===== config.mk =====
export PLATFORM = asap7
export DESIGN_NAME = regfile_write_arbiter
export DESIGN_NICKNAME = d
export VERILOG_FILES = /design/src/rtl/regfile_write_arbiter_pkg.sv /design/src/rtl/regfile_write_arbiter_ll_result_fifo.sv /design/src/rtl/regfile_write_arbiter.sv
export SDC_FILE = /design/constraint.sdc
export NUM_CORES = 1
export LEC_CHECK = 0
export BUFFER_PORTS_ARGS = -buffer_cell BUFx2_ASAP7_75t_R
export CAP_MARGIN = 0
export CORE_ASPECT_RATIO = 0.7
export CORE_MARGIN = 2
export CORE_UTILIZATION = 60
export CORNER = TC
export CTS_CLUSTER_DIAMETER = 10
export DETAILED_ROUTE_END_ITERATION = 8
export HOLD_SLACK_MARGIN = 2.0
export PLACE_DENSITY = 0.88
export SLEW_MARGIN = 10
export SYNTH_ARGS = -nofsm -noshare
export SYNTH_HDL_FRONTEND = slang
export SYNTH_SLANG_ARGS = --single-unit
export TNS_END_PERCENT = 20

===== constraint.sdc =====
# times in ps, capacitances in fF
create_clock -name Clk -period 1035 [get_ports Clk]
set_input_delay 155.25 -clock Clk [delete_from_list [all_inputs] [get_ports Clk]]
set_output_delay 155.25 -clock Clk [all_outputs]
set_load 1 [all_outputs]

===== src/rtl/regfile_write_arbiter_pkg.sv =====
// Shared register-index constants, arbiter source select and
// the legal-destination rule for register file writes.
package regfile_write_arbiter_pkg;

   typedef logic [4:0]  reg_idx_t;
   typedef logic [31:0] word_t;

   localparam reg_idx_t REG_ZERO = 5'd0;
   localparam reg_idx_t REG_K0   = 5'd26;
   localparam reg_idx_t REG_K1   = 5'd27;
   localparam reg_idx_t REG_SP   = 5'd29;

   typedef enum logic [1:0] {
      SRC_NONE,
      SRC_PW,
      SRC_FIFO,
      SRC_BYP
   } src_t;

   function automatic logic legal_dest(input reg_idx_t d);
      return !(d == REG_ZERO || d == REG_K0 || d == REG_K1);
   endfunction

endpackage


===== src/rtl/regfile_write_arbiter_ll_result_fifo.sv =====
// Long-latency result FIFO with per-entry valid bits, parallel
// squash by destination and a first-live-entry head view.
module ll_result_fifo
   import regfile_write_arbiter_pkg::*;
#(
   parameter int DEPTH = 2
) (
   input  logic        clk,
   input  logic        rst,
   input  logic        push,
   input  reg_idx_t    push_dest,
   input  word_t       push_data,
   input  logic        pop,
   input  logic        squash_en,
   input  reg_idx_t    squash_dest,
   output logic        full,
   output logic        head_valid,
   output reg_idx_t    head_dest,
   output word_t       head_data,
   output logic [31:0] pending
);

   localparam int AW = $clog2(DEPTH);
   localparam int PW = AW + 1;

   reg_idx_t         dest_q [DEPTH];
   word_t            data_q [DEPTH];
   logic [DEPTH-1:0] vld;

   logic [PW-1:0] rd_ptr, wr_ptr, count;
   logic [PW-1:0] head_off, skip;
   logic [AW-1:0] rd_idx, wr_idx, head_idx, scan_idx;

   assign rd_idx   = rd_ptr[AW-1:0];
   assign wr_idx   = wr_ptr[AW-1:0];
   assign count    = wr_ptr - rd_ptr;
   assign full     = (rd_ptr[AW] != wr_ptr[AW]) && (rd_idx == wr_idx);
   assign head_idx = rd_idx + head_off[AW-1:0];

   // Head is the oldest live entry; squashed ones ahead of it are skipped.
   always_comb begin
      head_valid = 1'b0;
      head_off   = '0;
      scan_idx   = '0;
      for (int i = 0; i < DEPTH; i++) begin
         scan_idx = rd_idx + AW'(i);
         if (!head_valid && PW'(i) < count && vld[scan_idx]) begin
            head_valid = 1'b1;
            head_off   = PW'(i);
         end
      end
   end

   assign head_dest = dest_q[head_idx];
   assign head_data = data_q[head_idx];

   always_comb begin
      skip = '0;
      if (pop)
         skip = head_off + PW'(1);
      else if (head_valid)
         skip = head_off;
      else
         skip = count;
   end

   always_comb begin
      pending = '0;
      for (int i = 0; i < DEPTH; i++)
         if (vld[i])
            pending[dest_q[i]] = 1'b1;
   end

   always_ff @(posedge clk) begin
      if (rst) begin
         rd_ptr <= '0;
         wr_ptr <= '0;
         vld    <= '0;
      end else begin
         rd_ptr <= rd_ptr + skip;
         for (int i = 0; i < DEPTH; i++)
            if (PW'(i) < skip)
               vld[rd_idx + AW'(i)] <= 1'b0;
         for (int j = 0; j < DEPTH; j++)
            if (squash_en && vld[j] && dest_q[j] == squash_dest)
               vld[j] <= 1'b0;
         if (push) begin
            vld[wr_idx] <= 1'b1;
            wr_ptr      <= wr_ptr + PW'(1);
         end
      end
   end

   always_ff @(posedge clk) begin
      if (push) begin
         dest_q[wr_idx] <= push_dest;
         data_q[wr_idx] <= push_data;
      end
   end

endmodule


===== src/rtl/regfile_write_arbiter.sv =====
// Register file write-port arbiter: pipeline writeback first, then
// buffered long-latency results, with starvation relief via Stall.
module regfile_write_arbiter
   import regfile_write_arbiter_pkg::*;
#(
   parameter int LL_DEPTH     = 2,
   parameter int STARVE_LIMIT = 4
) (
   input  logic        Clk,
   input  logic        Rst,
   input  logic        WB_Valid,
   input  logic        WB_RegWrite,
   input  logic        WB_MemToReg,
   input  logic [4:0]  WB_Dest,
   input  logic [31:0] WB_ALUResult,
   input  logic [31:0] WB_MemData,
   input  logic        LL_Valid,
   input  logic [4:0]  LL_Dest,
   input  logic [31:0] LL_Data,
   output logic        LL_Ready,
   output logic [4:0]  WAddr,
   output logic [31:0] WData,
   output logic        RegWrite,
   output logic [31:0] Pending,
   output logic        Stall
);

   localparam int CW = $clog2(STARVE_LIMIT + 1);
   localparam logic [CW-1:0] LIMIT = CW'(STARVE_LIMIT);

   logic     pw, ll_legal, bypass, fifo_issue, push, full;
   logic     head_valid;
   reg_idx_t head_dest;
   word_t    head_data, wb_data;
   src_t     src;

   logic [CW-1:0] starve_cnt, starve_inc;

   assign pw       = WB_Valid & WB_RegWrite & legal_dest(WB_Dest);
   assign wb_data  = WB_MemToReg ? WB_MemData : WB_ALUResult;
   assign ll_legal = legal_dest(LL_Dest);
   assign LL_Ready = !full;

   assign fifo_issue = !pw & head_valid;
   assign bypass     = !pw & !head_valid & LL_Valid & ll_legal & LL_Ready;
   // A result racing a younger pipeline write to the same reg is dead.
   assign push = LL_Valid & LL_Ready & ll_legal & !bypass &
                 !(pw && LL_Dest == WB_Dest);

   always_comb begin
      src = SRC_NONE;
      if (pw)
         src = SRC_PW;
      else if (fifo_issue)
         src = SRC_FIFO;
      else if (bypass)
         src = SRC_BYP;
   end

   ll_result_fifo #(
      .DEPTH(LL_DEPTH)
   ) u_fifo (
      .clk        (Clk),
      .rst        (Rst),
      .push       (push),
      .push_dest  (LL_Dest),
      .push_data  (LL_Data),
      .pop        (fifo_issue),
      .squash_en  (pw),
      .squash_dest(WB_Dest),
      .full       (full),
      .head_valid (head_valid),
      .head_dest  (head_dest),
      .head_data  (head_data),
      .pending    (Pending)
   );

   always_ff @(posedge Clk) begin
      if (Rst) begin
         RegWrite <= 1'b0;
         WAddr    <= '0;
         WData    <= '0;
      end else begin
         unique case (src)
            SRC_PW: begin
               RegWrite <= 1'b1;
               WAddr    <= WB_Dest;
               WData    <= wb_data;
            end
            SRC_FIFO: begin
               RegWrite <= 1'b1;
               WAddr    <= head_dest;
               WData    <= head_data;
            end
            SRC_BYP: begin
               RegWrite <= 1'b1;
               WAddr    <= LL_Dest;
               WData    <= LL_Data;
            end
            SRC_NONE: RegWrite <= 1'b0;
         endcase
      end
   end

   assign starve_inc = starve_cnt + CW'(1);

   always_ff @(posedge Clk) begin
      if (Rst) begin
         starve_cnt <= '0;
         Stall      <= 1'b0;
      end else begin
         Stall <= 1'b0;
         if (fifo_issue || !head_valid) begin
            starve_cnt <= '0;
         end else if (starve_inc == LIMIT) begin
            starve_cnt <= '0;
            Stall      <= 1'b1;
         end else begin
            starve_cnt <= starve_inc;
         end
      end
   end

endmodule


After elaboration in Yosys (flattened, before gate mapping):

Memories as Yosys holds them, arrays and structs flattened.
Cells that the tools add are included.
W data, S select, Z words.

* output and inout port bits: 72
* input port bits: 112
* memory bits (read-only): 0
* latch bits: 0
* RAM bits: 74
* register bits after elaboration: 48
* memories: 2
* logic and storage cells: 134

Memories
* u_fifo.data_q: words 2, bits a word 32, read ports 1, clocked after memory_dff 0, wr ports 1, line regfile_write_arbiter_ll_result_fifo.sv:27 `word_t data_q [DEPTH];`
* u_fifo.dest_q: words 2, bits a word 5, read ports 3, clocked after memory_dff 0, wr ports 1, line regfile_write_arbiter_ll_result_fifo.sv:26 `reg_idx_t dest_q [DEPTH];`

* bitwise gates (word level): 17
* reduce and logical (&&, ||, !) cells: 34
* $mul: 0
* div/mod/pow operators: 0
* magnitude comparators: 14
* shift operators: 0
* add/sub/neg operators: 7
* muxes and demuxes: 39
* equal/unequal tests: 13

Operators by type and width (count)
* $mux W32: 3
* $pmux W32 S3: 1
* $or A32 B32 Y32: 1
* $eq A5 B5 Y1 const B: 4
* $mux W1: 19
* $mux W2: 9
* $eq A5 B5 Y1: 3
* $pmux W5 S3: 1
* $logic_and A1 B1 Y1: 14
* $lt A5 B6 Y1 const B: 2
* $and A1 B1 Y1: 11
* $demux W1 S5: 2
* $ge A5 B1 Y1 const B: 2
* $logic_not A5 Y1: 2
* $logic_not A1 Y1: 8
* $lt A1 B2 Y1 const A: 4
* $lt A1 B2 Y1 const B: 3
* $reduce_or A3 Y1: 2
* $logic_or A1 B1 Y1: 5
* $and A2 B2 Y2: 2
* $eq A2 B2 Y1 const B: 2
* $not A2 Y2: 2
* $add A3 B1 Y3 const B: 1
* $demux W1 S1: 3
* other kinds (16): 18

Logic depth before layout (Yosys ltp):

Gate-level depths: netlist (run 1).

* word-level depth: 19
* mapped depth: 9
* depth with buffers taken out: 6

Cells and area by module:

A second synthesis (run 1) with hierarchy kept.

* cells, all modules: 929
* area, all modules: 111.289 sq um

By module, submodules not included
* ll_result_fifo: area an instance 63.336 sq um, cells an instance 489, times used 1
* regfile_write_arbiter: area an instance 47.954 sq um, cells an instance 440, times used 1

Least setup slack after synthesis (run 1):

Ideal clock, no wire load.

* path type: input port to flip-flop
* start point: in WB_Dest[1]
* end point: mem u_fifo.data_q[1][10] (netlist name)
* arrival: 408.2 ps
* stages: 9
* data required time: 1017.0 ps
* slack: 608.8 ps
* library setup time: 18.0 ps
* path through: BUFx2 > OR4x1 > AO21x2 > AND3x1 > OR4x1 > BUFx3 > BUFx3 > NAND2x1 > OA21x2

* word-level cells in the longest chain between the ends: 15
* elaborated cells between the ends (all ways): 20

RTL lines
* from (decl): line regfile_write_arbiter.sv:14 `input logic [4:0] WB_Dest,`
* $eq A5 B5 Y1 / $logic_not A5 Y1 (equally long branches): line regfile_write_arbiter_pkg.sv:21 `return !(d == REG_ZERO || d == REG_K0 || d == REG_K1);`
* $logic_or A1 B1 Y1 (2 in a row): line regfile_write_arbiter_pkg.sv:21
* $logic_not A1 Y1: line regfile_write_arbiter_pkg.sv:21
* $and A1 B1 Y1: line regfile_write_arbiter.sv:39 `assign pw = WB_Valid & WB_RegWrite & legal_dest(WB_Dest);`
* $logic_not A1 Y1: line regfile_write_arbiter.sv:45 `assign bypass = !pw & !head_valid & LL_Valid & ll_legal & LL_Ready;`
* $and A1 B1 Y1 (4 in a row): line regfile_write_arbiter.sv:45
* $logic_not A1 Y1: line regfile_write_arbiter.sv:47 `assign push = LL_Valid & LL_Ready & ll_legal & !bypass &`
* $and A1 B1 Y1: line regfile_write_arbiter.sv:47
* $and A1 B1 Y1 *: line regfile_write_arbiter.sv:47
* $mux W1 *: line regfile_write_arbiter_ll_result_fifo.sv:95 `if (push) begin`
* $mux W1 (implied by the code) *: line regfile_write_arbiter_ll_result_fifo.sv:97 `data_q[wr_idx] <= push_data;`
* to (decl): line regfile_write_arbiter_ll_result_fifo.sv:27

Mark *: on every way between the ends. The rest lies on a longest branch, timed or not.

Final worst setup path (run 1):

* start point: reg u_fifo.rd_ptr[0]
* end point: mem u_fifo.data_q[0][15] (netlist name)

* word-level cells in the longest chain between the ends: 18
* elaborated cells between the ends (all ways): 29

RTL lines
* from (decl): line regfile_write_arbiter_ll_result_fifo.sv:30 `logic [PW-1:0] rd_ptr, wr_ptr, count;`
* from (signal assigned): line regfile_write_arbiter_ll_result_fifo.sv:80 `rd_ptr <= rd_ptr + skip;`
* $sub A2 B2 Y2 / $mux W1 (equally long branches): line regfile_write_arbiter_ll_result_fifo.sv:36, regfile_write_arbiter_ll_result_fifo.sv:47
* $lt A1 B2 Y1 / $mux W1 (equally long branches): line regfile_write_arbiter_ll_result_fifo.sv:47 `if (!head_valid && PW'(i) < count && vld[scan_idx]) begin`
* $logic_and A1 B1 Y1: line regfile_write_arbiter_ll_result_fifo.sv:47
* $mux W1: line regfile_write_arbiter_ll_result_fifo.sv:47
* $logic_not A1 Y1: line regfile_write_arbiter_ll_result_fifo.sv:47
* $logic_and A1 B1 Y1 (2 in a row): line regfile_write_arbiter_ll_result_fifo.sv:47
* $mux W1: line regfile_write_arbiter_ll_result_fifo.sv:47
* $logic_not A1 Y1: line regfile_write_arbiter.sv:45
* $and A1 B1 Y1 (4 in a row): line regfile_write_arbiter.sv:45
* $logic_not A1 Y1: line regfile_write_arbiter.sv:47
* $and A1 B1 Y1 * (2 in a row): line regfile_write_arbiter.sv:47
* $mux W1 *: line regfile_write_arbiter_ll_result_fifo.sv:95
* $mux W1 (implied by the code) *: line regfile_write_arbiter_ll_result_fifo.sv:97

Mark *: on every way between the ends. The rest lies on a longest branch, timed or not. The select of a mux whose other input is x is not followed.

==> results of run 1 <==
-- through the flow --
step                      setup WS, ps  power [mW]
final                              463       0.698
after CTS                          477       0.695
after floorplan                    609       0.487
after global routing               442       0.717
after detailed placement           419       0.524
after global placement             423       0.521
-- synthesized netlist by cell type (6+ instances only) --
library cell	count	area, µm²
NAND2x1_ASAP7_75t_R	186	16.3
OA211x2_ASAP7_75t_R	39	4.55
OA21x2_ASAP7_75t_R	113	11.5
AND3x1_ASAP7_75t_R	31	2.71
BUFx2_ASAP7_75t_R	43	3.13
DFFHQNx1_ASAP7_75t_R	122	35.6
BUFx3_ASAP7_75t_R	17	1.49
AO32x1_ASAP7_75t_R	37	4.32
INVx1_ASAP7_75t_R	61	2.67
OR3x1_ASAP7_75t_R	6	0.525
AND2x2_ASAP7_75t_R	45	3.94
AND4x1_ASAP7_75t_R	6	0.612
AO21x1_ASAP7_75t_R	42	3.67
XOR2x2_ASAP7_75t_R	8	1.28
AO22x1_ASAP7_75t_R	32	4.20
NOR2x1_ASAP7_75t_R	6	0.525
XNOR2x2_ASAP7_75t_R	12	1.92
OR4x1_ASAP7_75t_R	7	0.714
-- cell type report --
type	count	area (µm²)	share of cell area, %
sequential	122	35.6	29.4
tap	80	2.33	1.93
inverter	61	2.67	2.21
clock buffer	22	5.09	4.21
clock inverter	9	0.846	0.699
multi-input combinational	594	60.7	50.2
timing repair buffer	188	13.8	11.4
-- logic make-up (layout without fill, tap and decap cells) --
kind of cell / count (synthesis) / after routing
and+or+nand+nor: 295 / 295
AOI/OAI and AO/OA: 278 / 278
buffers and inverters: 126 / 280
DFF: 122 / 122
xor gates and xnor gates: 21 / 21
-- sequential cells by signal, indices dropped and copies added (netlist names) --
register / count
u_fifo.data_q: 64
WData: 32
u_fifo.dest_q: 10
WAddr: 5
starve_cnt: 3
u_fifo.rd_ptr: 2
u_fifo.vld: 2
u_fifo.wr_ptr: 2
RegWrite: 1
Stall: 1
-- cell usage in the layout, fill, tap and decap left out, types with 2 or more instances in the layout --
| cell type | count |
|---|---|
| BUFx10_ASAP7_75t_R | 18 |
| AO21x1_ASAP7_75t_R | 42 |
| AO32x1_ASAP7_75t_R | 37 |
| OR4x1_ASAP7_75t_R | 7 |
| AND5x1_ASAP7_75t_R | 4 |
| BUFx24_ASAP7_75t_R | 3 |
| NAND3x1_ASAP7_75t_R | 3 |
| AND4x1_ASAP7_75t_R | 6 |
| AOI211x1_ASAP7_75t_R | 3 |
| XOR2x2_ASAP7_75t_R | 8 |
| OA21x2_ASAP7_75t_R | 113 |
| OA33x2_ASAP7_75t_R | 2 |
| INVx3_ASAP7_75t_R | 4 |
| AND3x1_ASAP7_75t_R | 31 |
| XNOR2x2_ASAP7_75t_R | 12 |
| NAND2x1_ASAP7_75t_R | 186 |
| INVx1_ASAP7_75t_R | 61 |
| AOI21x1_ASAP7_75t_R | 3 |
| OA211x2_ASAP7_75t_R | 39 |
| BUFx3_ASAP7_75t_R | 5 |
| INVx5_ASAP7_75t_R | 2 |
| INVx6_ASAP7_75t_R | 3 |
| DFFHQNx1_ASAP7_75t_R | 122 |
| AO211x2_ASAP7_75t_R | 2 |
| BUFx2_ASAP7_75t_R | 183 |
| AND2x2_ASAP7_75t_R | 45 |
| NOR2x1_ASAP7_75t_R | 6 |
| AO22x1_ASAP7_75t_R | 32 |
| OR3x1_ASAP7_75t_R | 6 |
-- critical path, delay by kind of cell (launching register included) --
| kind | cells | cell delay (ps) |
|---|---|---|
| simple gates | 3 | 158 |
| buf+inv | 2 | 138 |
| compound gates | 2 | 118 |
| flops | 1 | 102 |
-- where the power goes --
| group | internal, mW | switching (mW) |
|---|---|---|
| combinational | 0.133 | 0.117 |
| clock | 0.109 | 0.0651 |
| sequential | 0.224 | 0.0504 |
| total | 0.465 | 0.232 |
-- routing by layer --
layer | global-route usage, % | vias to the layer above | part of all wire (%)
M7 | 0 | - | 0
M6 | 0 | 0 | 0
M5 | 3.64 | 0 | 5.0
M4 | 5.29 | 134 | 17
M3 | 18.2 | 839 | 42
M2 | 25.3 | 4408 | 36
M1 | - | 3210 | -
-- how the worst max path moves through the flow --
stage / from / to / cells past startpoint
3_5_place_dp: LL_Dest[4] / u_fifo.data_q[0][11] / 8
6_report: u_fifo.rd_ptr[0] / u_fifo.data_q[0][15] / 7
5_1_grt: u_fifo.rd_ptr[0] / u_fifo.data_q[0][3] / 7
3_3_place_gp: LL_Dest[4] / u_fifo.dest_q[0][2] / 8
4_1_cts: u_fifo.rd_ptr[0] / u_fifo.data_q[0][21] / 7
2_1_floorplan: WB_Dest[1] / u_fifo.data_q[1][10] / 9
==> impl_metrics.env, run 1 <==
export IMPL_initial_utilization_pct=61.6
export IMPL_status="finished clean"
export IMPL_via_count_of_the_first_global_routing_pass=7795
export IMPL_final_period_minus_worst_setup_slack_ps=572
export IMPL_cts_made_buffers=17
export IMPL_crit_chain="INVx1, AND4x1, OA33x2, OR4x1, BUFx3, NAND2x1, OA21x2"
export IMPL_yosys_area_share_simple_pct=25.5
export IMPL_design_final_nets=1096
export IMPL_hold_path_cell_count=1
export IMPL_finalSetupViolCount=0
export IMPL_startpoint_to_endpoint_class_of_the_critical_path="reg2reg"
export IMPL_floorplan_io_pins=184
export IMPL_fp_coreArea_um2=169
export IMPL_rsz0062_at_grt="false"
export IMPL_dr_pass1_iters=6
export IMPL_grt_first_pass_wirelength_um=4110
export IMPL_vdd_ir_drop_worst_uv=2720
export IMPL_critical_path_endpoint_type="flop"
export IMPL_holdBufCountCts=0
export IMPL_worstMarginPinSlew_ps=247
export IMPL_holdWs_ps=52.0
export IMPL_critical_path_slowest_cell="DFFHQNx1_ASAP7_75t_R"
export IMPL_mapped_cells=842
export IMPL_ff2ff_setup_slack_ps=463
export IMPL_stdcell_count=1076
export IMPL_layout_filler_cells=862
export IMPL_cts_num_sinks=122
export IMPL_final_max_slew_violation_count=0
export IMPL_synth_ff_latch_count=122
export IMPL_synth_main_ff_cell="DFFHQNx1_ASAP7_75t_R"
export IMPL_detailedPlacementHpwl_um=1910
export IMPL_synth_xor_area_share_pct=3.25
export IMPL_finalClockSkew_ps=6.44
export IMPL_period_share_pct=55.3
export IMPL_warning_count_from_the_yosys_run=1
export IMPL_grt_overflow_total=0
export IMPL_tritoncts="built"
export IMPL_route_detailed_vias_per_inst=7.98
export IMPL_detailroute_via_count=8591
export IMPL_sequential_cell_area_fraction_in_the_yosys_report_pct=34.1
export IMPL_max_stage_delay_ps=102
export IMPL_postRouteWirelength_um=2710
export IMPL_routabilityCongestion=0.598
export IMPL_p_per_area_mw_per_mm2=5770
export IMPL_setup_total_negative_slack_ps=0
export IMPL_dieArea_um2=297
export IMPL_place_port_buffers=183
export IMPL_ys_async_rst_share_pct=0
export IMPL_clk_pin_slew_ps=15
export IMPL_min_to="Stall"
export IMPL_route_detailed_wl_per_inst_um=2.52
export IMPL_compound_gate_fraction_of_synth_area_pct=29.5
export IMPL_synth_adder_area_share_pct=0
export IMPL_hold_viol=0
export IMPL_cts_post_setup_buffers_inserted=0
export IMPL_worstPathMaxFanout=66
export IMPL_number_of_rows_in_the_core_area=40
export IMPL_remaining_drc_errors=0
export IMPL_cp_data_required_time_ps=1103
export IMPL_largest_family_of_logic_cells_by_synthesized_area="compound AO/OA/AOI/OAI gates"
export IMPL_place_area_um2=115
export IMPL_drt_initial_drc_count=226
export IMPL_n_antenna_cell=0
export IMPL_length_in_cells_of_the_worst_reg_to_reg_path=7
export IMPL_die_x_um=19.8
export IMPL_postLayoutCoreUtil_pct=71.5
export IMPL_cts_root_buffer="BUFx4_ASAP7_75t_R"
export IMPL_worst_hold_check_path_type="reg2reg"
export IMPL_fmaxAchievable_mhz=1750
export IMPL_routed_wl_m4_um=472
export IMPL_synth_net_count=954
export IMPL_cts_repair_resize_count=0
export IMPL_critical_path_reg2reg_startpoint="u_fifo.rd_ptr[0]"
export IMPL_m3WireLength_um=1130
export IMPL_synthesis_area_per_instance_um2=0.124
export IMPL_clkLatencyLatePin_ps=84
export IMPL_leakage_power_nw=105
export IMPL_final_antenna_violating_net_count=0
export IMPL_critPathArrivalTime_ps=640
export IMPL_area_growth_syn_to_layout_pct=16.0
export IMPL_die_y_um=15.0
export IMPL_cts_htree_levels=4
export IMPL_slew_limit_headroom_pct=22.8
export IMPL_r2r_end="u_fifo.data_q[0][15]"
export IMPL_critPathLaunchType="flop"
export IMPL_ys_types=33
export IMPL_routedLengthm2_um=968
export IMPL_hp_start="starve_cnt[2]"
export IMPL_numPlacedInstances=1045
export IMPL_synthesis_area_um2=104
export IMPL_cts_path_max_buffers=2
export IMPL_finalInstanceArea_um2=121
export IMPL_max_cap_violations=0
export IMPL_pin_count_of_the_biggest_net_entering_global_routing=67
export IMPL_drive_above_1_share_pct=44.6
export IMPL_grtUsageTotal_pct=10.6
No activity file was read; power rests on OpenSTA's default activity.
==> run 2: changes to the inputs <==
--- a/config.mk
+++ b/config.mk
@@ -9,12 +9,12 @@
 export CAP_MARGIN = 0
 export CORE_ASPECT_RATIO = 0.7
 export CORE_MARGIN = 2
-export CORE_UTILIZATION = 60
+export CORE_UTILIZATION = 50
 export CORNER = TC
 export CTS_CLUSTER_DIAMETER = 10
 export DETAILED_ROUTE_END_ITERATION = 8
 export HOLD_SLACK_MARGIN = 2.0
-export PLACE_DENSITY = 0.88
+export PLACE_DENSITY = 0.78
 export SLEW_MARGIN = 10
 export SYNTH_ARGS = -nofsm -noshare
 export SYNTH_HDL_FRONTEND = slang
==> constraint.sdc (replaced) <==
# times in ps, capacitances in fF
create_clock -name Clk -period 470 [get_ports Clk]
set_input_delay 70.5 -clock Clk [delete_from_list [all_inputs] [get_ports Clk]]
set_output_delay 70.5 -clock Clk [all_outputs]
set_load 1 [all_outputs]
==> run 2 against run 1 <==
Against the previous run: clock power up 150%; clock-buffer cell count up 3; global-route usage down 1.1 points; register-to-register slack worse by 420 ps; combinational power up 120%; largest power group unchanged; total power up 130%; critical path depth unchanged; die area up 15%.
==> impl_metrics.env, run 2 (same netlist as run 1, synthesis figures left out) <==
export IMPL_cts_post_setup_buffers_inserted=0
export IMPL_rsz0062_at_grt="false"
export IMPL_netSwitchingFraction_pct=32.3
export IMPL_n_antenna_cell=0
export IMPL_numPlacedInstances=1072
export IMPL_final_antenna_violating_net_count=0
export IMPL_grt_first_pass_wirelength_um=4240
export IMPL_status="finished clean"
export IMPL_grt_overflow_total=0
export IMPL_largest_register_ff_count=64
export IMPL_worstPathMaxFanout=64
export IMPL_final_period_minus_worst_setup_slack_ps=431
export IMPL_pin_count_of_the_biggest_net_entering_global_routing=65
export IMPL_stdcell_count=1104
export IMPL_area_growth_syn_to_layout_pct=19.0
export IMPL_drive_above_1_share_pct=45.7
export IMPL_cell_internal_pwr_mw=1.08
export IMPL_dr_pass1_iters=4
export IMPL_m3WireLength_um=1120
export IMPL_final_max_slew_violation_count=0
export IMPL_routabilityCongestion=0.588
export IMPL_fmaxAchievable_mhz=2320
export IMPL_detailroute_via_count=8653
export IMPL_holdWs_ps=4.04
export IMPL_cts_num_sinks=122
export IMPL_startpoint_to_endpoint_class_of_the_critical_path="reg2reg"
export IMPL_cts_made_buffers=17
export IMPL_dieArea_um2=342
export IMPL_cts_repair_resize_count=0
export IMPL_route_detailed_wl_per_inst_um=2.52
export IMPL_vdd_ir_drop_worst_uv=4380
export IMPL_worstMarginPinSlew_ps=180
export IMPL_design_final_nets=1115
export IMPL_clkLatencyLatePin_ps=83
export IMPL_grtUsageTotal_pct=9.52
export IMPL_share_clk_of_total_power_pct=26.8
export IMPL_slew_limit_headroom_pct=43.8
export IMPL_period_share_pct=91.6
export IMPL_cts_htree_levels=4
export IMPL_die_x_um=21.3
export IMPL_postRouteWirelength_um=2780
export IMPL_critPathLaunchType="flop"
export IMPL_floorplan_io_pins=184
export IMPL_critical_path_endpoint_type="flop"
export IMPL_layout_common_cells="NAND2x1_ASAP7_75t_R (186), BUFx2_ASAP7_75t_R (183), DFFHQNx1_ASAP7_75t_R (122)"
export IMPL_cts_path_max_buffers=2
export IMPL_setup_total_negative_slack_ps=0
export IMPL_dpl_worst_slack_ps=54.5
export IMPL_initial_utilization_pct=51.1
export IMPL_tritoncts="built"
export IMPL_number_of_rows_in_the_core_area=44
export IMPL_setup_ws_ps=39.4
export IMPL_max_cap_violations=0
export IMPL_critPathArrivalTime_ps=499
export IMPL_combPwrFrac_pct=35.3
export IMPL_cts_root_buffer="BUFx4_ASAP7_75t_R"
export IMPL_p_per_area_mw_per_mm2=12800
export IMPL_leakage_power_nw=110
export IMPL_cp_data_required_time_ps=539
export IMPL_seq_power_share_pct=37.8
export IMPL_biggestRegsByFlops="u_fifo.data_q x64, WData x32, u_fifo.dest_q x10"
export IMPL_place_port_buffers=183
export IMPL_clk_pin_slew_ps=16
export IMPL_final_common_cell="NAND2x1_ASAP7_75t_R"
export IMPL_hold_viol=0
export IMPL_detailedPlacementHpwl_um=2030
export IMPL_drt_initial_drc_count=240
export IMPL_worst_hold_check_path_type="in2reg"
export IMPL_routed_wl_m4_um=394
export IMPL_die_y_um=16.1
export IMPL_fp_coreArea_um2=204
export IMPL_largest_register="u_fifo.data_q"
export IMPL_routedLengthm2_um=1120
export IMPL_via_count_of_the_first_global_routing_pass=7688
export IMPL_holdBufCountCts=0
export IMPL_route_detailed_vias_per_inst=7.84
export IMPL_finalSetupViolCount=0
export IMPL_remaining_drc_errors=0
export IMPL_finalClockSkew_ps=6.17
export IMPL_power_switching_uw=513
[run 2: changes by cell type in the layout (fill, tap and decap cells not counted)]
cell / previous run / this run
INVx3_ASAP7_75t_R: 4 / 3
BUFx24_ASAP7_75t_R: 3 / 5
INVx5_ASAP7_75t_R: 2 / 3
BUFx3_ASAP7_75t_R: 5 / 17
BUFx6f_ASAP7_75t_R: 0 / 7
BUFx4f_ASAP7_75t_R: 0 / 1
INVx6_ASAP7_75t_R: 3 / 1
[run 2: metal layers]
layer	track usage, %	vias up
M3	15.6	716
M1	-	3250
M7	0	-
M5	3.46	2
M4	4.11	144
M2	23.7	4541
M6	0	0
[run 2: worst max-delay path, stage by stage, from the launching register on]
cell and delay (ps):
DFFHQNx1_ASAP7_75t_R 101, NOR2x1_ASAP7_75t_R 36, OA21x2_ASAP7_75t_R 38, OA33x2_ASAP7_75t_R 46
OR4x1_ASAP7_75t_R 55, BUFx6f_ASAP7_75t_R 43, NAND2x1_ASAP7_75t_R 30, OA21x2_ASAP7_75t_R 26
[run 2: area by class of cell]
type                            count  area, µm²
Clock buffer                       25       6.08
Clock inverter                      7      0.642
Fill cell                        1070       80.0
Inverter                           61       2.67
Multi-Input combinational cell    594       60.7
Sequential cell                   122       35.6
Tap cell                           88       2.57
Timing Repair Buffer              207       15.8
[run 2: path summary, 6_finish.rpt]
| kind | startpoint | end | slack (ps) | cells after the start |
|---|---|---|---|---|
| max | u_fifo.rd_ptr[0] | u_fifo.data_q[0][14] | 39 | 7 |
| min | Rst | u_fifo.vld[0] | 4 | 2 |
| max reg2reg | u_fifo.rd_ptr[0] | u_fifo.data_q[0][14] | 39 | 7 |
| min reg2reg | starve_cnt[2] | Stall | 51 | 1 |
[run 2: per-stage QoR]
stage	total power, mW	utilization [%]	area, µm²
floorplan	1.07	-	104
CTS	1.59	60.8	124
finish	1.59	60.8	124
detailed placement	1.17	57.5	117
global placement	1.16	57.5	117
global route	1.63	60.8	124
[run 2: power groups by stage]
stage / clock network, mW / logic (mW) / registers [mW]
3_3_place_gp: 0 / 0.553 / 0.610
2_1_floorplan: 0 / 0.492 / 0.580
6_report: 0.427 / 0.562 / 0.602
4_1_cts: 0.427 / 0.560 / 0.601
3_5_place_dp: 0 / 0.557 / 0.610
5_1_grt: 0.437 / 0.588 / 0.608
==> run 3: changes to the inputs <==
--- a/config.mk
+++ b/config.mk
@@ -9,12 +9,11 @@
 export CAP_MARGIN = 0
 export CORE_ASPECT_RATIO = 0.7
 export CORE_MARGIN = 2
-export CORE_UTILIZATION = 50
+export CORE_UTILIZATION = 30
 export CORNER = TC
 export CTS_CLUSTER_DIAMETER = 10
 export DETAILED_ROUTE_END_ITERATION = 8
 export HOLD_SLACK_MARGIN = 2.0
-export PLACE_DENSITY = 0.78
 export SLEW_MARGIN = 10
 export SYNTH_ARGS = -nofsm -noshare
 export SYNTH_HDL_FRONTEND = slang
==> run 3 against run 2 <==
Against the previous run: non-clock buffer count down 2; die area up 51%; sequential cell count unchanged; cell count up 2.2%; sequential share of layout area down 0.60 points; clock-buffer cell count up 3; hold slack better by 7.8 ps.
==> impl_metrics.env, run 3 (same netlist as run 1, synthesis figures left out) <==
export IMPL_layout_filler_cells=1637
export IMPL_grt_first_pass_wirelength_um=4440
export IMPL_worstPathMaxFanout=14
export IMPL_period_share_pct=87.5
export IMPL_route_detailed_wl_per_inst_um=2.66
export IMPL_number_of_rows_in_the_core_area=57
export IMPL_largest_register_ff_count=64
export IMPL_cts_post_setup_buffers_inserted=0
export IMPL_cp_top_family="flip-flops"
export IMPL_critPathLaunch="u_fifo.vld[1]"
export IMPL_pin_count_of_the_biggest_net_entering_global_routing=40
export IMPL_clkLatencyLatePin_ps=78
export IMPL_startpoint_to_endpoint_class_of_the_critical_path="reg2out"
export IMPL_cts_path_max_buffers=2
export IMPL_largest_register="u_fifo.data_q"
export IMPL_route_detailed_vias_per_inst=7.45
export IMPL_max_stage_delay_ps=91
export IMPL_design_final_nets=1113
export IMPL_layout_common_cells="NAND2x1_ASAP7_75t_R (186), BUFx2_ASAP7_75t_R (184), DFFHQNx1_ASAP7_75t_R (122)"
export IMPL_finalSetupViolCount=0
export IMPL_length_in_cells_of_the_worst_reg_to_reg_path=7
export IMPL_detailroute_via_count=8399
export IMPL_remaining_drc_errors=0
export IMPL_numPlacedInstances=1096
export IMPL_r2r_end="u_fifo.data_q[1][6]"
export IMPL_setup_total_negative_slack_ps=0
export IMPL_die_y_um=19.6
export IMPL_drive_above_1_share_pct=45.6
export IMPL_cp_buffers_inverters=2
export IMPL_leakage_power_nw=114
export IMPL_final_period_minus_worst_setup_slack_ps=411
export IMPL_clk_pin_slew_ps=12
export IMPL_fp_coreArea_um2=342
export IMPL_vdd_ir_drop_worst_uv=3910
export IMPL_timing_critical_path_depth=4
export IMPL_biggestRegsByFlops="u_fifo.data_q x64, WData x32, u_fifo.dest_q x10"
export IMPL_cts_root_buffer="BUFx8_ASAP7_75t_R"
export IMPL_cts_made_buffers=17
export IMPL_rsz0062_at_grt="false"
export IMPL_critPathArrivalTime_ps=341
export IMPL_n_antenna_cell=0
export IMPL_finalInstanceArea_um2=127
export IMPL_status="finished clean"
export IMPL_cts_htree_levels=4
export IMPL_critical_path_slowest_cell="DFFHQNx1_ASAP7_75t_R"
export IMPL_hold_viol=0
export IMPL_dr_pass1_iters=4
export IMPL_final_antenna_violating_net_count=0
export IMPL_cts_repair_resize_count=0
export IMPL_final_max_slew_violation_count=0
export IMPL_dieArea_um2=515
export IMPL_p_per_area_mw_per_mm2=13400
export IMPL_setup_worst_path_end="Pending[31]"
export IMPL_worstMarginPinSlew_ps=151
export IMPL_die_x_um=26.3
export IMPL_hold_path_cell_count=2
export IMPL_holdBufCountCts=0
export IMPL_postRouteWirelength_um=3010
export IMPL_critPathLaunchType="flop"
export IMPL_postLayoutCoreUtil_pct=37.1
export IMPL_tritoncts="built"
export IMPL_place_port_buffers=183
export IMPL_drt_initial_drc_count=107
export IMPL_final_common_cell="NAND2x1_ASAP7_75t_R"
export IMPL_via_count_of_the_first_global_routing_pass=7537
export IMPL_ff2ff_setup_slack_ps=61
export IMPL_crit_chain="INVx1, AND3x1, AO22x1, BUFx2"
export IMPL_critical_path_reg2reg_startpoint="u_fifo.rd_ptr[1]"
export IMPL_stdcell_count=1128
export IMPL_grtUsageTotal_pct=6.86
export IMPL_floorplan_io_pins=184
export IMPL_cp_data_required_time_ps=400
export IMPL_routabilityCongestion=0.551
export IMPL_initial_utilization_pct=30.5
export IMPL_place_area_um2=118
export IMPL_worst_hold_check_path_type="in2reg"
export IMPL_finalClockSkew_ps=6.01
export IMPL_max_cap_violations=0
export IMPL_cts_num_sinks=122
export IMPL_detailedPlacementHpwl_um=2200
export IMPL_area_growth_syn_to_layout_pct=21.6
export IMPL_grt_overflow_total=0
export IMPL_critical_path_endpoint_type="output pin"
export IMPL_slew_limit_headroom_pct=52.9
export IMPL_fmaxAchievable_mhz=2430
export IMPL_post_layout_total_power_mw=1.70
-- run 3: how the worst min path moves through the flow --
stage	start	endpoint	slack, ps
after floorplan	starve_cnt[2]	Stall	53
after global placement	starve_cnt[2]	Stall	55
after detailed placement	starve_cnt[2]	Stall	56
after CTS	Rst	u_fifo.vld[0]	9
after global routing	Rst	u_fifo.vld[0]	8
final	Rst	u_fifo.vld[0]	12
-- run 3: routing by layer --
metal | vias to the layer above | GRT usage (%) | routed length [µm] | part of all wire (%)
M7 | - | 0 | 0 | 0
M6 | 0 | 0 | 0 | 0
M5 | 0 | 2.63 | 178 | 5.9
M4 | 137 | 3.49 | 311 | 10
M3 | 549 | 11.6 | 1220 | 40
M2 | 4468 | 16.2 | 1300 | 43
M1 | 3245 | - | - | -
-- run 3: final cells by class --
| type | instances | area (µm²) | share of cell area (%) |
|---|---|---|---|
| Multi-Input combinational cell | 594 | 60.7 | 47.9 |
| Sequential cell | 122 | 35.6 | 28.1 |
| Timing Repair Buffer | 205 | 15.8 | 12.5 |
| Clock buffer | 28 | 8.33 | 6.57 |
| Tap cell | 114 | 3.32 | 2.62 |
| Inverter | 61 | 2.67 | 2.11 |
| Clock inverter | 4 | 0.292 | 0.230 |
-- run 3: report_power, final --
| part | leakage [nW] | total, mW | switching (mW) | internal [mW] |
|---|---|---|---|---|
| Clock | 13.4 | 0.535 | 0.155 | 0.380 |
| Combinational | 72.7 | 0.567 | 0.264 | 0.303 |
| Sequential | 27.4 | 0.599 | 0.104 | 0.495 |
-- run 3: worst register-to-register path: cells and delay by family (launching register included) --
| kind | cells | stage delay [ps] |
|---|---|---|
| compound gates | 3 | 109 |
| simple gates | 2 | 115 |
| buf+inv | 1 | 48 |
| flops | 1 | 70 |
| xor+xnor | 1 | 51 |
-- run 3: stage by stage --
step / setup slack [ps] / hold slack (ps)
floorplan: 129 / 53.0
global route: 45.1 / 7.73
global placement: 76.0 / 54.7
finish: 58.8 / 11.9
detailed placement: 73.6 / 55.6
CTS: 60.5 / 9.43
